### src/rtl/calc_pkg.sv
// Shared constants and state type for the calculator result-to-BCD converter.
package calc_pkg;

   localparam int unsigned CALC_RES_W = 16;
   localparam int unsigned CALC_NDIG  = 5;
   localparam logic [3:0]  BLANK_CODE = 4'hF;

   typedef enum logic [1:0] {
      IDLE,
      SHIFT,
      DONE
   } calc_state_e;

endpackage

### src/rtl/bcd_add3.sv
// Combinational double-dabble digit corrector: adds 3 to any digit of 5 or more.
module bcd_add3 (
   input  logic [3:0] din,
   output logic [3:0] dout
);

   // Pre-shift correction so that doubling carries into the next decade.
   always_comb begin
      dout = din;
      if (din >= 4'd5) begin
         dout = din + 4'd3;
      end
   end

endmodule

### src/rtl/calc_result_bcd.sv
// Serial binary-to-BCD converter for the calculator result (double dabble,
// one bit per cycle). Optional build macro CALC_BCD_BLANK_EN replaces
// leading zero digits above the units digit with a blank code.
module calc_result_bcd
   import calc_pkg::*;
#(
   parameter int unsigned IN_W = CALC_RES_W,
   parameter int unsigned NDIG = CALC_NDIG
) (
   input  logic              clk,
   input  logic              reset,
   input  logic              in_valid,
   output logic              in_ready,
   input  logic [IN_W-1:0]   RESULT_IN,
   input  logic              NEG_IN,
   output logic              out_valid,
   input  logic              out_ready,
   output logic [4*NDIG-1:0] BCD,
   output logic              SIGN,
   output logic              busy
);

   localparam int unsigned CW = $clog2(IN_W + 1);
   localparam logic [CW-1:0] LAST_STEP = CW'(IN_W - 1);

   calc_state_e        state_q, state_d;
   logic [IN_W-1:0]    bin_q, bin_d;
   logic [4*NDIG-1:0]  dig_q, dig_d;
   logic [4*NDIG-1:0]  dig_adj;
   logic [4*NDIG-1:0]  disp;
   logic [CW-1:0]      cnt_q, cnt_d;
   logic               sign_q, sign_d;

   for (genvar i = 0; i < int'(NDIG); i++) begin : g_add3
      bcd_add3 u_add3 (
         .din  (dig_q[4*i +: 4]),
         .dout (dig_adj[4*i +: 4])
      );
   end

   // Next-state logic: accept, one double-dabble step per SHIFT cycle, hold in DONE.
   always_comb begin
      state_d = state_q;
      bin_d   = bin_q;
      dig_d   = dig_q;
      cnt_d   = cnt_q;
      sign_d  = sign_q;
      unique case (state_q)
         IDLE: begin
            if (in_valid) begin
               bin_d   = RESULT_IN;
               dig_d   = '0;
               cnt_d   = '0;
               sign_d  = NEG_IN && (RESULT_IN != '0);
               state_d = SHIFT;
            end
         end
         SHIFT: begin
            {dig_d, bin_d} = {dig_adj, bin_q} << 1;
            cnt_d = cnt_q + CW'(1);
            if (cnt_q == LAST_STEP) begin
               state_d = DONE;
            end
         end
         DONE: begin
            if (out_ready) begin
               state_d = IDLE;
            end
         end
         default: state_d = IDLE;
      endcase
   end

   // State register with synchronous reset discarding any conversion in flight.
   always_ff @(posedge clk) begin
      if (reset) begin
         state_q <= IDLE;
         bin_q   <= '0;
         dig_q   <= '0;
         cnt_q   <= '0;
         sign_q  <= 1'b0;
      end else begin
         state_q <= state_d;
         bin_q   <= bin_d;
         dig_q   <= dig_d;
         cnt_q   <= cnt_d;
         sign_q  <= sign_d;
      end
   end

`ifdef CALC_BCD_BLANK_EN
   logic lead;

   // Blank zero digits from the top down until the first non-zero; units digit is never blanked.
   always_comb begin
      disp = dig_q;
      lead = 1'b1;
      for (int i = int'(NDIG) - 1; i >= 1; i--) begin
         if (lead && (dig_q[4*i +: 4] == 4'd0)) begin
            disp[4*i +: 4] = BLANK_CODE;
         end else begin
            lead = 1'b0;
         end
      end
   end
`else
   // Raw digits including leading zeros.
   always_comb begin
      disp = dig_q;
   end
`endif

   // Handshake and output gating: nothing partial leaves the block outside DONE.
   always_comb begin
      in_ready  = (state_q == IDLE);
      busy      = (state_q != IDLE);
      out_valid = (state_q == DONE);
      BCD       = out_valid ? disp : '0;
      SIGN      = out_valid && sign_q;
   end

endmodule

### config.mk
export PLATFORM = asap7
export DESIGN_NAME = calc_result_bcd
export DESIGN_NICKNAME = d
export VERILOG_FILES = /design/src/rtl/calc_pkg.sv /design/src/rtl/bcd_add3.sv /design/src/rtl/calc_result_bcd.sv
export SDC_FILE = /design/constraint.sdc
export NUM_CORES = 1
export LEC_CHECK = 0
export BUFFER_PORTS_ARGS = -buffer_cell BUFx3_ASAP7_75t_R
export CAP_MARGIN = 10
export CORE_ASPECT_RATIO = 0.5
export CORE_MARGIN = 1
export CORE_UTILIZATION = 62
export CORNER = TC
export DETAILED_ROUTE_END_ITERATION = 10
export PLACE_DENSITY = 0.87
export SYNTH_ARGS = -nofsm -noshare
export SYNTH_HDL_FRONTEND = slang
export SYNTH_HIERARCHICAL = 1
export SYNTH_MINIMUM_KEEP_SIZE = 0
export SYNTH_SLANG_ARGS = --single-unit
### constraint.sdc
# times in ps, capacitances in fF
create_clock -name clk -period 470 [get_ports clk]
set_clock_uncertainty 15 [all_clocks]
set_input_delay 117.5 -clock clk [delete_from_list [all_inputs] [get_ports clk]]
set_output_delay 117.5 -clock clk [all_outputs]
set_load 0.5 [all_outputs]
### asap7_excerpts/config.mk
# From asap7/config.mk (excerpt)
# The design's config.mk overrides what is set with ?=.
export DONT_USE_CELLS          = *x1p*_ASAP7* *xp*_ASAP7*
export DONT_USE_CELLS          += SDF* ICG*
export IO_PLACER_H             ?= M4
export IO_PLACER_V             ?= M5
export MIN_ROUTING_LAYER       ?= M2
export MIN_CLK_ROUTING_LAYER   ?= M4
export MAX_ROUTING_LAYER       ?= M7
### asap7_excerpts/tech.lef
# From asap7/lef/asap7_tech_1x_201209.lef (excerpt)
LAYER M1
  TYPE ROUTING ;
  DIRECTION VERTICAL ;
  PITCH 0.036 ;
  WIDTH 0.018 ;
END M1
LAYER M2
  TYPE ROUTING ;
  DIRECTION HORIZONTAL ;
  WIDTH 0.018 ;
  PITCH 0.045 0.036 ;
END M2
LAYER M3
  TYPE ROUTING ;
  DIRECTION VERTICAL ;
  PITCH 0.036 ;
  WIDTH 0.018 ;
END M3
LAYER M4
  TYPE ROUTING ;
  DIRECTION HORIZONTAL ;
  PITCH 0.048 ;
  WIDTH 0.024 ;
END M4
LAYER M5
  TYPE ROUTING ;
  DIRECTION VERTICAL ;
  PITCH 0.048 ;
  WIDTH 0.024 ;
END M5
LAYER M6
  TYPE ROUTING ;
  DIRECTION HORIZONTAL ;
  PITCH 0.064 ;
  WIDTH 0.032 ;
END M6
LAYER M7
  TYPE ROUTING ;
  DIRECTION VERTICAL ;
  PITCH 0.064 ;
  WIDTH 0.032 ;
  TYPE ROUTING ;
  DIRECTION VERTICAL ;
END M7
# From asap7/lef/asap7sc7p5t_28_R_1x_220121a.lef (excerpt)
SITE asap7sc7p5t
  CLASS CORE ;
  SIZE 0.054 BY 0.270 ;
END asap7sc7p5t
### asap7_excerpts/setRC.tcl
# From asap7/setRC.tcl (excerpt)
# kohm/um and fF/um, for estimates until the routed wires are extracted.
set_layer_rc -layer M2 -resistance 4.62311E-02 -capacitance 1.84542E-01
set_layer_rc -layer M3 -resistance 3.63251E-02 -capacitance 1.53955E-01
set_layer_rc -layer M4 -resistance 2.03083E-02 -capacitance 1.89434E-01
set_layer_rc -layer M5 -resistance 1.93005E-02 -capacitance 1.71593E-01
set_layer_rc -layer M6 -resistance 1.18619E-02 -capacitance 1.76146E-01
set_layer_rc -layer M7 -resistance 1.25311E-02 -capacitance 1.47030E-01
set_wire_rc -signal -resistance 3.23151E-02 -capacitance 1.73323E-01
set_wire_rc -clock -resistance 5.13971E-02 -capacitance 1.44549E-01
### asap7_excerpts/cells.lib
/* Excerpt of the cell library that the flow read, with its values unchanged. Cells: for some kinds
   of gate, the type with the most total area after synthesis of run 1. It also covers part of the
   worst setup path after layout of run 1. Some of that path's arcs have their delay table, with
   only the index points near the path's slews and loads. The other tables are samples, cut to their
   first index points. All files have the units and conditions of the first. Everything else is left
   out. */
/* asap7/lib/NLDM/asap7sc7p5t_AO_RVT_TT_nldm_211120.lib.gz */
library (asap7sc7p5t_AO_RVT_TT_nldm_211120) {
  delay_model : table_lookup;
  capacitive_load_unit (1,ff);
  leakage_power_unit : "1pW";
  time_unit : "1ps";
  voltage_unit : "1V";
  nom_temperature : 25;
  nom_voltage : 0.7;
  operating_conditions (PVT_0P7V_25C) {
    process : 1;
    temperature : 25;
    voltage : 0.7;
  }
  cell (AO32x1_ASAP7_75t_R) {
    area : 0.11664;
    leakage_power () {
      value : 118.948;
    }
    pin (Y) {
      direction : output;
      function : "(A1 * A2 * A3) + (B1 * B2)";
      max_capacitance : 46.08;
    }
    pin (A1) {
      direction : input;
      capacitance : 0.502399;
    }
    pin (A2) {
      direction : input;
      capacitance : 0.416872;
    }
    pin (A3) {
      direction : input;
      capacitance : 0.465327;
    }
    pin (B1) {
      direction : input;
      capacitance : 0.443051;
    }
    pin (B2) {
      direction : input;
      capacitance : 0.401133;
    }
  }
}
/* asap7/lib/NLDM/asap7sc7p5t_INVBUF_RVT_TT_nldm_220122.lib.gz */
library (asap7sc7p5t_INVBUF_RVT_TT_nldm_211120) {
  lu_table_template (delay_template_7x7_x1) {
    variable_1 : input_net_transition;
    variable_2 : total_output_net_capacitance;
  }
  cell (BUFx3_ASAP7_75t_R) {
    area : 0.08748;
    pin (Y) {
      direction : output;
      function : "A";
      max_capacitance : 92.16;
      timing () {
        related_pin : "A";
        timing_sense : positive_unate;
        timing_type : combinational;
        cell_rise (delay_template_7x7_x1) {
          index_1 ("5, 10, 20, 40");
          index_2 ("1.44, 2.88");
          values ( \
            "15.3359, 17.743", \
            "17.108, 19.5031", \
            "20.3993, 22.7706", \
            "25.6271, 28.069" \
          );
        }
      }
    }
    pin (A) {
      direction : input;
      capacitance : 0.62959;
    }
  }
  cell (INVx1_ASAP7_75t_R) {
    area : 0.04374;
    pin (Y) {
      direction : output;
      function : "!A";
      max_capacitance : 46.08;
      timing () {
        related_pin : "A";
        timing_sense : negative_unate;
        timing_type : combinational;
        cell_rise (delay_template_7x7_x1) {
          index_1 ("20, 40");
          index_2 ("11.52, 23.04");
          values ( \
            "55.0418, 100.506", \
            "62.513, 107.798" \
          );
        }
      }
    }
    pin (A) {
      direction : input;
      capacitance : 0.619928;
    }
  }
}
/* asap7/lib/NLDM/asap7sc7p5t_OA_RVT_TT_nldm_211120.lib.gz */
library (asap7sc7p5t_OA_RVT_TT_nldm_211120) {
  cell (OA211x2_ASAP7_75t_R) {
    area : 0.11664;
    leakage_power () {
      value : 158.446;
    }
    pin (Y) {
      direction : output;
      function : "(A1 * B * C) + (A2 * B * C)";
      max_capacitance : 92.16;
    }
    pin (A1) {
      direction : input;
      capacitance : 0.488092;
    }
    pin (A2) {
      direction : input;
      capacitance : 0.516908;
    }
    pin (B) {
      direction : input;
      capacitance : 0.393812;
    }
    pin (C) {
      direction : input;
      capacitance : 0.404454;
    }
  }
}
/* asap7/lib/NLDM/asap7sc7p5t_SEQ_RVT_TT_nldm_220123.lib */
library (asap7sc7p5t_SEQ_RVT_TT_nldm_220123) {
  lu_table_template (delay_template_7x7) {
    variable_1 : input_net_transition;
    variable_2 : total_output_net_capacitance;
  }
  power_lut_template (passive_power_template_7x1) {
    variable_1 : input_transition_time;
  }
  cell (DFFHQNx1_ASAP7_75t_R) {
    area : 0.2916;
    leakage_power () {
      value : 229.737;
    }
    pin (QN) {
      direction : output;
      function : "IQN";
      max_capacitance : 46.08;
      timing () {
        related_pin : "CLK";
        timing_sense : non_unate;
        timing_type : rising_edge;
        cell_fall (delay_template_7x7) {
          index_1 ("20, 40");
          index_2 ("0.72, 1.44, 2.88");
          values ( \
            "50.4067, 55.6394, 63.9543", \
            "56.0443, 61.2689, 69.5821" \
          );
        }
      }
    }
    pin (CLK) {
      direction : input;
      capacitance : 0.474736;
      internal_power () {
        when : "(!D * !QN)";
        fall_power (passive_power_template_7x1) {
          index_1 ("5, 10");
          values ( \
            "0.573837, 0.570405" \
          );
        }
      }
    }
    pin (D) {
      direction : input;
      capacitance : 0.558822;
    }
    ff (IQN,IQNN) {
      clocked_on : "CLK";
      next_state : "!D";
    }
  }
}
/* asap7/lib/NLDM/asap7sc7p5t_SIMPLE_RVT_TT_nldm_211120.lib.gz */
library (asap7sc7p5t_SIMPLE_RVT_TT_nldm_211120) {
  lu_table_template (delay_template_7x7_x1) {
    variable_1 : input_net_transition;
    variable_2 : total_output_net_capacitance;
  }
  cell (AND3x1_ASAP7_75t_R) {
    area : 0.08748;
    leakage_power () {
      value : 100.76;
    }
    pin (Y) {
      direction : output;
      function : "(A * B * C)";
      max_capacitance : 46.08;
    }
    pin (A) {
      direction : input;
      capacitance : 0.589755;
    }
    pin (B) {
      direction : input;
      capacitance : 0.553015;
    }
    pin (C) {
      direction : input;
      capacitance : 0.55229;
    }
  }
  cell (NAND2x1_ASAP7_75t_R) {
    area : 0.08748;
    pin (Y) {
      direction : output;
      function : "(!A) + (!B)";
      max_capacitance : 46.08;
      timing () {
        related_pin : "B";
        timing_sense : negative_unate;
        timing_type : combinational;
        cell_fall (delay_template_7x7_x1) {
          index_1 ("80, 160");
          index_2 ("1.44, 2.88");
          values ( \
            "21.3879, 30.0204", \
            "26.6206, 38.4652" \
          );
        }
      }
    }
    pin (A) {
      direction : input;
      capacitance : 0.990183;
    }
    pin (B) {
      direction : input;
      capacitance : 0.990331;
    }
  }
  cell (NOR2x1_ASAP7_75t_R) {
    area : 0.08748;
    pin (Y) {
      direction : output;
      function : "(!A * !B)";
      max_capacitance : 46.08;
      timing () {
        related_pin : "B";
        timing_sense : negative_unate;
        timing_type : combinational;
        cell_rise (delay_template_7x7_x1) {
          index_1 ("10, 20, 40, 80");
          index_2 ("0.72, 1.44, 2.88");
          values ( \
            "9.71345, 12.7294, 18.3724", \
            "12.2779, 15.8252, 21.623", \
            "15.6756, 20.4139, 27.8606", \
            "19.9003, 26.358, 36.3008" \
          );
        }
      }
    }
    pin (A) {
      direction : input;
      capacitance : 1.00136;
    }
    pin (B) {
      direction : input;
      capacitance : 1.01718;
    }
  }
}
; After elaboration in Yosys (flattened, before gate mapping)
; Cells that the tools add are included.
[classes]
muxes = 16
eq_ne = 6
n_lt_le_gt_ge = 5
add_sub_neg = 6
reduce_logical = 9
[ops]
columns = cell, n
row1 = 2-to-1 mux 20 bit, 2
row2 = one-hot mux 20 bit (2 select lines), 1
row3 = one-hot mux 16 bit (2 select lines), 1
row4 = "greater-or-equal comparator 4 x 3 -> 1 bit, second input constant", 5
row5 = "adder 4 x 2 -> 4 bit, second input constant", 4
row6 = 2-to-1 mux 16 bit, 1
row7 = 2-to-1 mux 4 bit, 4
row8 = nonzero test 16 bit, 1
row9 = one-hot mux 5 bit (2 select lines), 1
row10 = 2-to-1 mux 2 bit, 3
row11 = one-hot mux 2 bit (3 select lines), 1
row12 = "adder 5 x 1 -> 5 bit, second input constant", 1
row13 = "== test 5 x 4 -> 1 bit, second input constant", 1
row14 = 2-to-1 mux 5 bit, 1
row15 = "inequality test 2 bit, second input constant", 2
row16 = AND reduction 2 bit, 2
row17 = nonzero test 2 bit, 2
row18 = "adder 3 x 2 -> 3 bit, second input constant", 1
row19 = 2-to-1 mux 3 bit, 1
row20 = AND reduction 3 bit, 1
row21 = "== test 2 x 1 -> 1 bit, second input constant", 1
row22 = "== test 2 bit, second input constant", 1
row23 = logical AND 1 bit, 2
row24 = zero test 2 bit, 1
row25 = "inequality test 2 x 1 -> 1 bit, second input constant", 1
[totals]
reg_bits = 44
word_cells = 47
out_inout_bits = 24
input_bits = 21

; Logic depth before layout (Yosys ltp)
; Gate-level depths: netlist of run 1.
[logic_depth]
word_depth = 3
ltp_mapped = 6

; Cells and area by module
; Netlist of run 1, hierarchy kept.
[by_module_without_submodules]
columns = mod, cells_per_inst, instances, area_per_inst_um2, seq_area_each_um2
row1 = calc_result_bcd, 274, 1, 32.455, 12.830
row2 = bcd_add3, 13, 5, 1.283, 0.000

; Least setup slack after synthesis of run 1
; OpenSTA, ideal clock, no wires.
[synth_path]
kind = register to output
startpoint = register state_q[1]
endpoint = output BCD[0]
t_required_ps = 337.5
n_path_buf = 3
stages_incl_launch_ff = 6
slack_ps = 155.7
arrival_ps = 181.8
cell_sequence = DFFHQNx1 BUFx3 BUFx2 INVx1 BUFx2 AND3x1
[synth_via]
elab_chain_len = 2
[synth_rtl]
columns = item, line
row1 = start: declaration, calc_result_bcd.sv:26  ; calc_state_e state_q, state_d;
row2 = start signal: assignment, calc_result_bcd.sv:83  ; state_q <= state_d;
row3 = == test 2 bit, calc_result_bcd.sv:117  ; out_valid = (state_q == DONE);
row4 = 2-to-1 mux 20 bit, calc_result_bcd.sv:118  ; BCD = out_valid ? disp : '0;
row5 = end: declaration, calc_result_bcd.sv:18  ; output logic [4*NDIG-1:0] BCD,
; No other way between the ends.

; Worst setup path in the final report of run 1
[layout_path]
startpoint = register state_q[1]
endpoint = output SIGN
[layout_via]
elab_chain_len = 2
[layout_rtl]
columns = item, line
row1 = == test 2 bit, calc_result_bcd.sv:117
row2 = logical AND 1 bit, calc_result_bcd.sv:119  ; SIGN = out_valid && sign_q;
row3 = end: declaration, calc_result_bcd.sv:19  ; output logic SIGN,
; No other way between the ends.

; Cells and area after synthesis of run 1, for the excerpt's cell types
[synth_cells_by_type]
columns = cell, n, total_area_um2
row1 = DFFHQNx1, 44, 12.830
row2 = AND3x1, 39, 3.412
row3 = OA211x2, 25, 2.916
row4 = AO32x1, 21, 2.449
row5 = INVx1, 49, 2.143
row6 = NAND2x1, 19, 1.662
row7 = NOR2x1, 18, 1.575
row8 = BUFx3, 6, 0.525
row9 = other types (18), 118, 11.358
row10 = total, 339, 38.870

; Worst setup path after layout of run 1, arc by arc
; With extracted wires. A load is pins plus wire; the timer also models wire resistance, so a delay can differ from the table's value at that load.
[layout_path_start]
kind = register to output
launch_clk_at_ps = 56.7
[layout_arcs]
columns = cell, pins, edges, wire_delay_in_ps, input_transition_ps, load_fF, cell_delay_ps
row1 = DFFHQNx1, CLK to QN, rise to fall, 0.0, 25.9, 1.39, 56.9
row2 = INVx1, A to Y, fall to rise, 0.1, 24.5, 15.88, 72.7
row3 = NAND2x1, B to Y, rise to fall, 1.8, 149.5, 1.82, 28.9
row4 = NOR2x1, B to Y, fall to rise, 0.1, 39.5, 0.68, 15.3
row5 = BUFx3, A to Y, rise to rise, 0.0, 18.1, 0.82, 18.7
[layout_capture]
arrival_ps = 251.4
t_required_ps = 337.5
slack_ps = 86.1

==> metrics.cfg, run 1 <==
[sta]
slew_headroom = 0.5149
clock.fmax_ghz = 2.605
rsz0062_at_grt = false
final.min_clock_period_ps = 383.9
tightest_slew_ps = 155.2
hold_viol = 0
slew_violations = 0
fin_setup_tns_ps = 0
fin_crit_sh = 0.8169
final-setup-viol-count = 0

[cts]
clock_path_buffers = 2
cts_hold_buffers = 0
clkSinkCount = 44
clk_latency_ps = 57
cts_resized = 0
cts_root_buf = BUFx4
cts_buffers = 5
h-tree-depth = 2
cts_tree = done
cts.clk_slew.worst_paths_ps = 26
cts_setup_buffers = 0

[setup_path]
crit-reg2reg-launch = state_q[1]
crit_fanout = 22
crit_start = state_q[1]
start_kind = flop
endpoint_kind = primary output
required_ps = 338
worstPathArrival_ps = 251
crit_type = flop to primary output

[floorplanning]
core_um2 = 60.07
rows = 20
die_h_um = 7.581
dieArea_um2 = 99.77
boundaryPins = 45
start_util = 0.6429
die_w_um = 13.16

[detailed_routing]
firstDrtPassIters = 4
via_per_inst = 7.280
finalWirelength_um = 693
vias = 2985
detail-route-antenna-nets = 0
drt_iter0_markers = 67
post_drt_wl_per_cell_um = 1.690
remaining_drc_errors = 0

[global_routing]
overflow = 0
grt_max_degree = 44
grt_usage = 0.08738
grt_pass1_vias = 2735
grt_first_pass_wirelength_um = 1182

[placement]
placed_area_um2 = 42.17
post-dp-hpwl_um = 485
dpl.cell_count = 402
port_buffers = 44
routabilityCongestion = 0.5002

[power]
power_density_nw_per_um2 = 5042
p_leak_nw = 43.09
ir_worst_vdd_uv = 2357

[synthesis]
yosys_warnings = 37
syn_area_per_cell_um2 = 0.1146
synth_area_um2 = 38.62
synth_fp_nets = 358
synth_cells = 337

[finish]
ff_latch_area_um2 = 12.83
multiInputGateArea_um2 = 21.23
syn_to_final_growth_pct = 11.40
drive_gt1_frac = 0.3486
fill_cells = 335
design_area_um2 = 43.03
antennaDiodeCount = 0
instances_no_fill = 410
layout.nets = 390

[hold_path]
min_path_type = flop to flop
hold_path_startpoint = bin_q[15]

[outcome]
status = complete, no violations

[flow_run]
cap_violations = 0

[placed cells by master (no fill, tap or decap), types with 5 or more instances in the layout]
cell type  count
AND3x1        39
OA211x2       25
BUFx3         49
NOR2x1        17
INVx1         49
AO21x2         5
AND2x2        23
BUFx4          5
OAI21x1        7
DFFHQNx1      44
INVx2          5
AO32x1        21
AO21x1        21
OR3x1          7
AOI21x1        8
NAND2x1       19
OA21x2         7
[per-stage QoR]
step / util / setup slack, ps / hold WS (ps) / power (mW)
6_report: 0.7163 / 86.08 / 56.66 / 0.2170
5_1_grt: 0.7163 / 76.23 / 55.30 / 0.2222
4_1_cts: 0.7163 / 88.64 / 56.76 / 0.2171
3_5_place_dp: 0.7019 / 132.4 / 55.54 / 0.1537
3_3_place_gp: 0.7019 / 134.7 / 51.63 / 0.1533
2_1_floorplan: - / 155.7 / 49.10 / 0.1482
[report_power, final]
group          total (mW)  internal [mW]  switching, mW
sequential          0.118          0.115        0.00317
combinational      0.0308         0.0149         0.0159
clock              0.0678         0.0312         0.0366
[registers in the layout, indices dropped and copies added (netlist names)]
signal / count
cnt_q: 5
bin_q: 16
state_q: 2
sign_q: 1
dig_q: 20
[path summary, 6_finish.rpt]
check / end / slack [ps] / cells after the start
worst max-delay path: SIGN / 86 / 4
worst min-delay path: dig_q[0] / 57 / 2
worst min register to register: dig_q[0] / 57 / 2
worst max register to register: bin_q[5] / 142 / 5
[area by class of cell]
type,instances,area share
timing repair buffer,50,0.1030
clock buffer,7,0.01830
sequential,44,0.2982
clock inverter,1,0.001694
multi-input combinational,213,0.4934
tap,40,0.02711
inverter,55,0.05829
[critical path, stage by stage, from the launching register on]
cell and delay [ps]:
DFFHQNx1 57, INVx1 73, NAND2x1 29, NOR2x1 15, BUFx3 19
[layer usage]
| layer | vias to the layer above | routed length (um) | part of all wire | GRT usage |
|---|---|---|---|---|
| M7 | - | 0 | 0 | 0 |
| M6 | 0 | 0 | 0 | 0 |
| M5 | 0 | 19 | 0.027 | 0.01764 |
| M4 | 30 | 52 | 0.075 | 0.02821 |
| M3 | 158 | 351 | 0.51 | 0.1859 |
| M2 | 1576 | 270 | 0.39 | 0.1914 |
| M1 | 1221 | - | - | - |
Note: power is estimated with default switching activity, not from simulation.
==> run 2: changes to the inputs <==
--- a/config.mk
+++ b/config.mk
@@ -9,10 +9,10 @@
 export CAP_MARGIN = 10
 export CORE_ASPECT_RATIO = 0.5
 export CORE_MARGIN = 1
-export CORE_UTILIZATION = 62
+export CORE_UTILIZATION = 58
 export CORNER = TC
 export DETAILED_ROUTE_END_ITERATION = 10
-export PLACE_DENSITY = 0.87
+export PLACE_DENSITY = 0.82
 export SYNTH_ARGS = -nofsm -noshare
 export SYNTH_HDL_FRONTEND = slang
 export SYNTH_HIERARCHICAL = 1
==> constraint.sdc (replaced) <==
# times in ps, capacitances in fF
create_clock -name clk -period 390 [get_ports clk]
set_clock_uncertainty 15 [all_clocks]
set_input_delay 97.5 -clock clk [delete_from_list [all_inputs] [get_ports clk]]
set_output_delay 97.5 -clock clk [all_outputs]
set_load 0.5 [all_outputs]
==> run 2 against run 1 <==
- sequential power grew 21%
- clock-buffer cell count down 1
- wire length rose by 3.2%
- largest cell class unchanged
- critical endpoint unchanged
- highest routed layer unchanged
- core utilization down 5.2 points
- non-clock buffer count unchanged
- die area increased by 5.4%
- via count up 1.6%
- worst hold slack worse by 21 ps
- worst setup slack worse by 71 ps
==> metrics.cfg, run 2 (same netlist as run 1, synthesis figures left out) <==
[detailed_routing]
remaining_drc_errors = 0  ; unchanged
via_per_inst = 7.364  ; was 7.280
finalWirelength_um = 715  ; was 693 um
vias = 3034  ; was 2985
detail-route-antenna-nets = 0  ; unchanged
firstDrtPassIters = 4  ; unchanged
drt_iter0_markers = 120  ; was 67
post_drt_wl_per_cell_um = 1.735  ; was 1.690 um

[global_routing]
overflow = 0  ; unchanged
grt_usage = 0.08499  ; was 0.08738
grt_max_degree = 39  ; was 44
grt_first_pass_wirelength_um = 1193  ; was 1182 um
grt_pass1_vias = 2839  ; was 2735

[sta]
slew_headroom = 0.5329  ; was 0.5149
fin_crit_sh = 0.9607
fin_setup_tns_ps = 0  ; unchanged
clock.fmax_ghz = 2.669
slew_violations = 0  ; unchanged
rsz0062_at_grt = false  ; unchanged
final-setup-viol-count = 0  ; unchanged
tightest_slew_ps = 149.5  ; was 155.2 ps
final.min_clock_period_ps = 374.7
hold_viol = 0  ; unchanged

[hold_path]
min_path_type = input port to flop  ; was flop to flop

[cts]
cts_buffers = 5  ; unchanged
clock_path_buffers = 2  ; unchanged
cts.clk_slew.worst_paths_ps = 28  ; was 26 ps
cts_root_buf = BUFx4  ; unchanged
clk_latency_ps = 58  ; was 57 ps
h-tree-depth = 2  ; unchanged
cts_tree = done  ; unchanged
clkSinkCount = 44  ; unchanged

[floorplanning]
die_w_um = 13.54  ; was 13.16 um
rows = 21  ; was 20
start_util = 0.5922  ; was 0.6429
boundaryPins = 45  ; unchanged
die_h_um = 7.770  ; was 7.581 um
dieArea_um2 = 105.2  ; was 99.77 um2
core_um2 = 65.22  ; was 60.07 um2

[power]
switching_share = 0.2572  ; was 0.2565
p_int_uw = 208.2  ; was 161.3 uW
switchingPower_uw = 72.12  ; was 55.66 uW
power_density_nw_per_um2 = 6473  ; was 5042 nW/um2
combinationalPowerShare = 0.132  ; was 0.142
total_power_uw = 280.4  ; was 217.0 uW
ir_worst_vdd_uv = 3003  ; was 2357 uV
p_leak_nw = 43.52  ; was 43.09 nW
power_frac_clock = 0.359  ; was 0.312
p_seq_frac = 0.509  ; was 0.546

[setup_path]
crit_type = flop to primary output  ; unchanged
start_kind = flop  ; unchanged
worstPathArrival_ps = 262  ; was 251 ps
crit_fanout = 22  ; unchanged
required_ps = 278  ; was 338 ps
endpoint_kind = primary output  ; unchanged

[finish]
largest_reg_flops = 20  ; unchanged
design_area_um2 = 43.32  ; was 43.03 um2
syn_to_final_growth_pct = 12.16  ; was 11.40%
final_cell_mix = BUFx3, INVx1, DFFHQNx1  ; was INVx1, BUFx3, DFFHQNx1
antennaDiodeCount = 0  ; unchanged
fill_cells = 359  ; was 335
drive_gt1_frac = 0.3514  ; was 0.3486
top_regs = dig_q: 20 flops, bin_q: 16 flops, cnt_q: 5 flops  ; unchanged
layout_commonest_cell = BUFx3
layout.nets = 390  ; unchanged
largest-register = dig_q  ; unchanged

[outcome]
status = complete, no violations  ; unchanged

[placement]
routabilityCongestion = 0.5451  ; was 0.5002
port_buffers = 44  ; unchanged
placed_area_um2 = 42.17  ; unchanged
post-dp-hpwl_um = 498.8  ; was 485 um

[flow_run]
cap_violations = 0  ; unchanged

## run 2: power groups by stage
stage                     clock network (mW)  registers [mW]  logic (mW)
final                                  0.101           0.143      0.0370
after global routing                   0.105           0.143      0.0388
after CTS                              0.101           0.143      0.0369
after detailed placement                   0           0.148      0.0368
after global placement                     0           0.148      0.0363
after floorplan                            0           0.148      0.0308
## run 2: path summary, 6_finish.rpt
| kind | startpoint | endpoint | slack, ps | cells past startpoint |
|---|---|---|---|---|
| setup / recovery | state_q[1] | SIGN | 15 | 4 |
| hold / removal | reset | cnt_q[4] | 36 | 2 |
| setup reg to reg | state_q[0] | dig_q[18] | 99 | 5 |
| hold reg to reg | cnt_q[3] | cnt_q[3] | 54 | 1 |
## run 2: worst max-delay path: stages, from the launching register on
cell	delay, ps
DFFHQNx1	85
INVx2	51
NAND2x1	31
NOR2x1	14
BUFx3	19
## run 2: per-stage QoR
stage	std cells	setup WS, ps	util	hold WS [ps]
after global routing	412	5.801	0.6642	34.49
after floorplan	337	95.69	-	49.10
after global placement	404	59.63	0.6465	52.11
after detailed placement	404	52.79	0.6465	53.51
after CTS	412	18.63	0.6642	35.31
final	412	15.34	0.6642	35.75
## run 2: cell type report
| class | count | area [um2] | share of cell area |
|---|---|---|---|
| clock buffers | 6 | 0.9477 | 0.02188 |
| clock inverters | 2 | 0.1895 | 0.004376 |
| inverters | 55 | 2.522 | 0.05823 |
| multi-input cells | 213 | 21.23 | 0.4901 |
| flip-flops and latches | 44 | 12.83 | 0.2962 |
| well taps | 42 | 1.225 | 0.02827 |
| repair buffers | 50 | 4.374 | 0.1010 |
## run 2: repair_timing
item / 4_1_cts / 5_1_grt
gates resized for setup: 1 / 0
hold buffers: 0 / 0
endpoints found under the setup margin: 22 / 0
setup buffers: 0 / 0
## run 2: metal layers
layer  track usage  vias up  routed length [um]  share of wire
M7               0        -                   0              0
M6               0        0                   0              0
M5         0.01855        0                  17          0.024
M4         0.02753       28                  65          0.091
M3          0.1812      167                 363           0.51
M2          0.1848     1618                 269           0.38
M1               -     1221                   -              -
==> run 3: changes to the inputs <==
--- a/config.mk
+++ b/config.mk
@@ -7,7 +7,7 @@
 export LEC_CHECK = 0
 export BUFFER_PORTS_ARGS = -buffer_cell BUFx3_ASAP7_75t_R
 export CAP_MARGIN = 10
-export CORE_ASPECT_RATIO = 0.5
+export CORE_ASPECT_RATIO = 1.2
 export CORE_MARGIN = 1
 export CORE_UTILIZATION = 58
 export CORNER = TC
==> run 3 against run 2 <==
- clock power shrank 29%
- sequential share of layout area shrank 0.20 points
- die area shrank 1.8%
- global-route usage is essentially flat
- first-iteration DRC count shrank 36%
- core utilization grew 1.8 points
- critical endpoint unchanged
==> metrics.cfg, run 3 (same netlist as run 1, synthesis figures left out) <==
[outcome]
status = complete, no violations  ; unchanged

[sta]
fin_crit_sh = 0.9362  ; was 0.9607
rsz0062_at_grt = false  ; unchanged
hold_viol = 0  ; unchanged
final.min_clock_period_ps = 365.1  ; was 374.7 ps
clock.fmax_ghz = 2.739  ; was 2.669 GHz
slew_violations = 0  ; unchanged
final-setup-viol-count = 0  ; unchanged
slew_headroom = 0.5405  ; was 0.5329
tightest_slew_ps = 147.0  ; was 149.5 ps
fin_setup_tns_ps = 0  ; unchanged
setup_ws_ps = 24.88  ; was 15.34 ps

[setup_path]
endpoint_kind = primary output  ; unchanged
cp_cell_sequence = INVx1 > NAND2x1 > NOR2x1 > BUFx3  ; was INVx2 > NAND2x1 > NOR2x1 > BUFx3
crit_fanout = 22  ; unchanged
crit_path_max_incr_delay_ps = 71  ; was 85 ps
required_ps = 278  ; about the same
path_delay_family = buffers and inverters  ; was flip-flops
path_buf_inv = 2  ; unchanged
start_kind = flop  ; unchanged
crit_type = flop to primary output  ; unchanged
worst_path_max_delay_cell = INVx1  ; was DFFHQNx1
worstPathArrival_ps = 253  ; was 262 ps

[cts]
h-tree-depth = 2  ; unchanged
cts.clk_slew.worst_paths_ps = 43  ; was 28 ps
cts_setup_buffers = 0  ; unchanged
cts_tree = done  ; unchanged
clock_path_buffers = 2  ; unchanged
clkSinkCount = 44  ; unchanged
cts_resized = 0  ; was 1
cts_buffers = 5  ; unchanged
cts_hold_buffers = 0  ; unchanged
cts_root_buf = BUFx2  ; was BUFx4
clk_latency_ps = 57  ; was 58 ps

[finish]
largest_reg_flops = 20  ; unchanged
drive_gt1_frac = 0.3504  ; was 0.3514
top_regs = dig_q: 20 flops, bin_q: 16 flops, cnt_q: 5 flops  ; unchanged
antennaDiodeCount = 0  ; unchanged
layout_commonest_cell = BUFx3  ; unchanged
instances_no_fill = 435  ; was 412
utilization = 0.6823  ; was 0.6642
largest-register = dig_q  ; unchanged
syn_to_final_growth_pct = 12.91  ; was 12.16%
final_cell_mix = BUFx3, INVx1, DFFHQNx1  ; unchanged
fill_cells = 368  ; was 359
layout.nets = 391  ; was 390

[detailed_routing]
via_per_inst = 6.805  ; was 7.364
vias = 2960  ; was 3034
post_drt_wl_per_cell_um = 1.623  ; was 1.735 um
remaining_drc_errors = 0  ; unchanged
detail-route-antenna-nets = 0  ; unchanged
wl_m2_um = 262  ; was 269 um
m3_length_um = 363  ; unchanged
drt_iter0_markers = 77  ; was 120
wl_m4_um = 64  ; was 65 um
firstDrtPassIters = 4  ; unchanged
finalWirelength_um = 706  ; was 715 um

[flow_run]
cap_violations = 0  ; unchanged

[power]
ir_worst_vdd_uv = 1949  ; was 3003 uV
p_leak_nw = 42.83  ; was 43.52 nW
power_density_nw_per_um2 = 5756  ; was 6473 nW/um2

[placement]
port_buffers = 44  ; unchanged
routabilityCongestion = 0.5319  ; was 0.5451
dp_slack_ps = 94.64  ; was 52.79 ps
post-dp-hpwl_um = 485.6  ; was 498.8 um
dpl.cell_count = 427  ; was 404

[floorplanning]
boundaryPins = 45  ; unchanged
rows = 32  ; was 21
die_h_um = 10.94  ; was 7.770 um
die_w_um = 9.449  ; was 13.54 um
core_um2 = 63.92  ; was 65.22 um2
start_util = 0.6042  ; was 0.5922
dieArea_um2 = 103.4  ; was 105.2 um2

[hold_path]
min_path_type = input port to flop  ; unchanged

[global_routing]
grt_max_degree = 44  ; was 39
grt_pass1_vias = 2782  ; was 2839
overflow = 0  ; unchanged
grt_first_pass_wirelength_um = 1187  ; was 1193 um
grt_usage = 0.08534  ; was 0.08499

[run 3: cell types whose count changed in the layout (fill, tap and decap cells not counted)]
cell / before / now
BUFx2: 0 / 6
INVx2: 6 / 5
INVx1: 48 / 49
BUFx3: 50 / 51
INVx6: 1 / 0
BUFx4: 5 / 0
BUFx24: 1 / 0
BUFx10: 0 / 1
[run 3: worst paths after layout]
kind / from / endpoint / slack, ps / cells after the start
worst max register to register: state_q[1] / bin_q[8] / 86 / 4
worst min-delay path: reset / state_q[1] / 34 / 2
worst max-delay path: state_q[1] / SIGN / 25 / 4
worst min register to register: bin_q[15] / dig_q[0] / 49 / 2
[run 3: stage by stage]
stage	power, mW	area, um2	hold slack [ps]
after floorplan	0.1786	38.62	49.10
after global placement	0.1851	42.89	53.01
after global routing	0.2572	43.61	31.85
after CTS	0.2510	43.61	34.27
after detailed placement	0.1854	42.89	52.70
final	0.2510	43.61	34.32
[run 3: final cells by class]
type	count	area, um2	area share
flip-flops and latches	44	12.83	0.2942
repair buffers	51	4.461	0.1023
clock inverters	1	0.07290	0.001672
clock buffers	7	0.6415	0.01471
multi-input cells	213	21.23	0.4868
well taps	64	1.866	0.04280
inverters	55	2.508	0.05751
[run 3: metal layers]
metal / vias up / GRT usage / share of wire
M1: 1223 / - / -
M2: 1566 / 0.1798 / 0.37
M3: 150 / 0.1809 / 0.51
M4: 21 / 0.03201 / 0.091
M5: 0 / 0.02053 / 0.023
M6: 0 / 0 / 0
M7: - / 0 / 0
[run 3: power by group]
group / total [mW] / switching (mW) / internal [mW] / leakage, nW
registers: 0.142 / 0.00406 / 0.138 / 9.77
logic: 0.0372 / 0.0193 / 0.0179 / 32.3
clock network: 0.0713 / 0.0439 / 0.0274 / 0.793
total: 0.251 / 0.0673 / 0.184 / 42.8
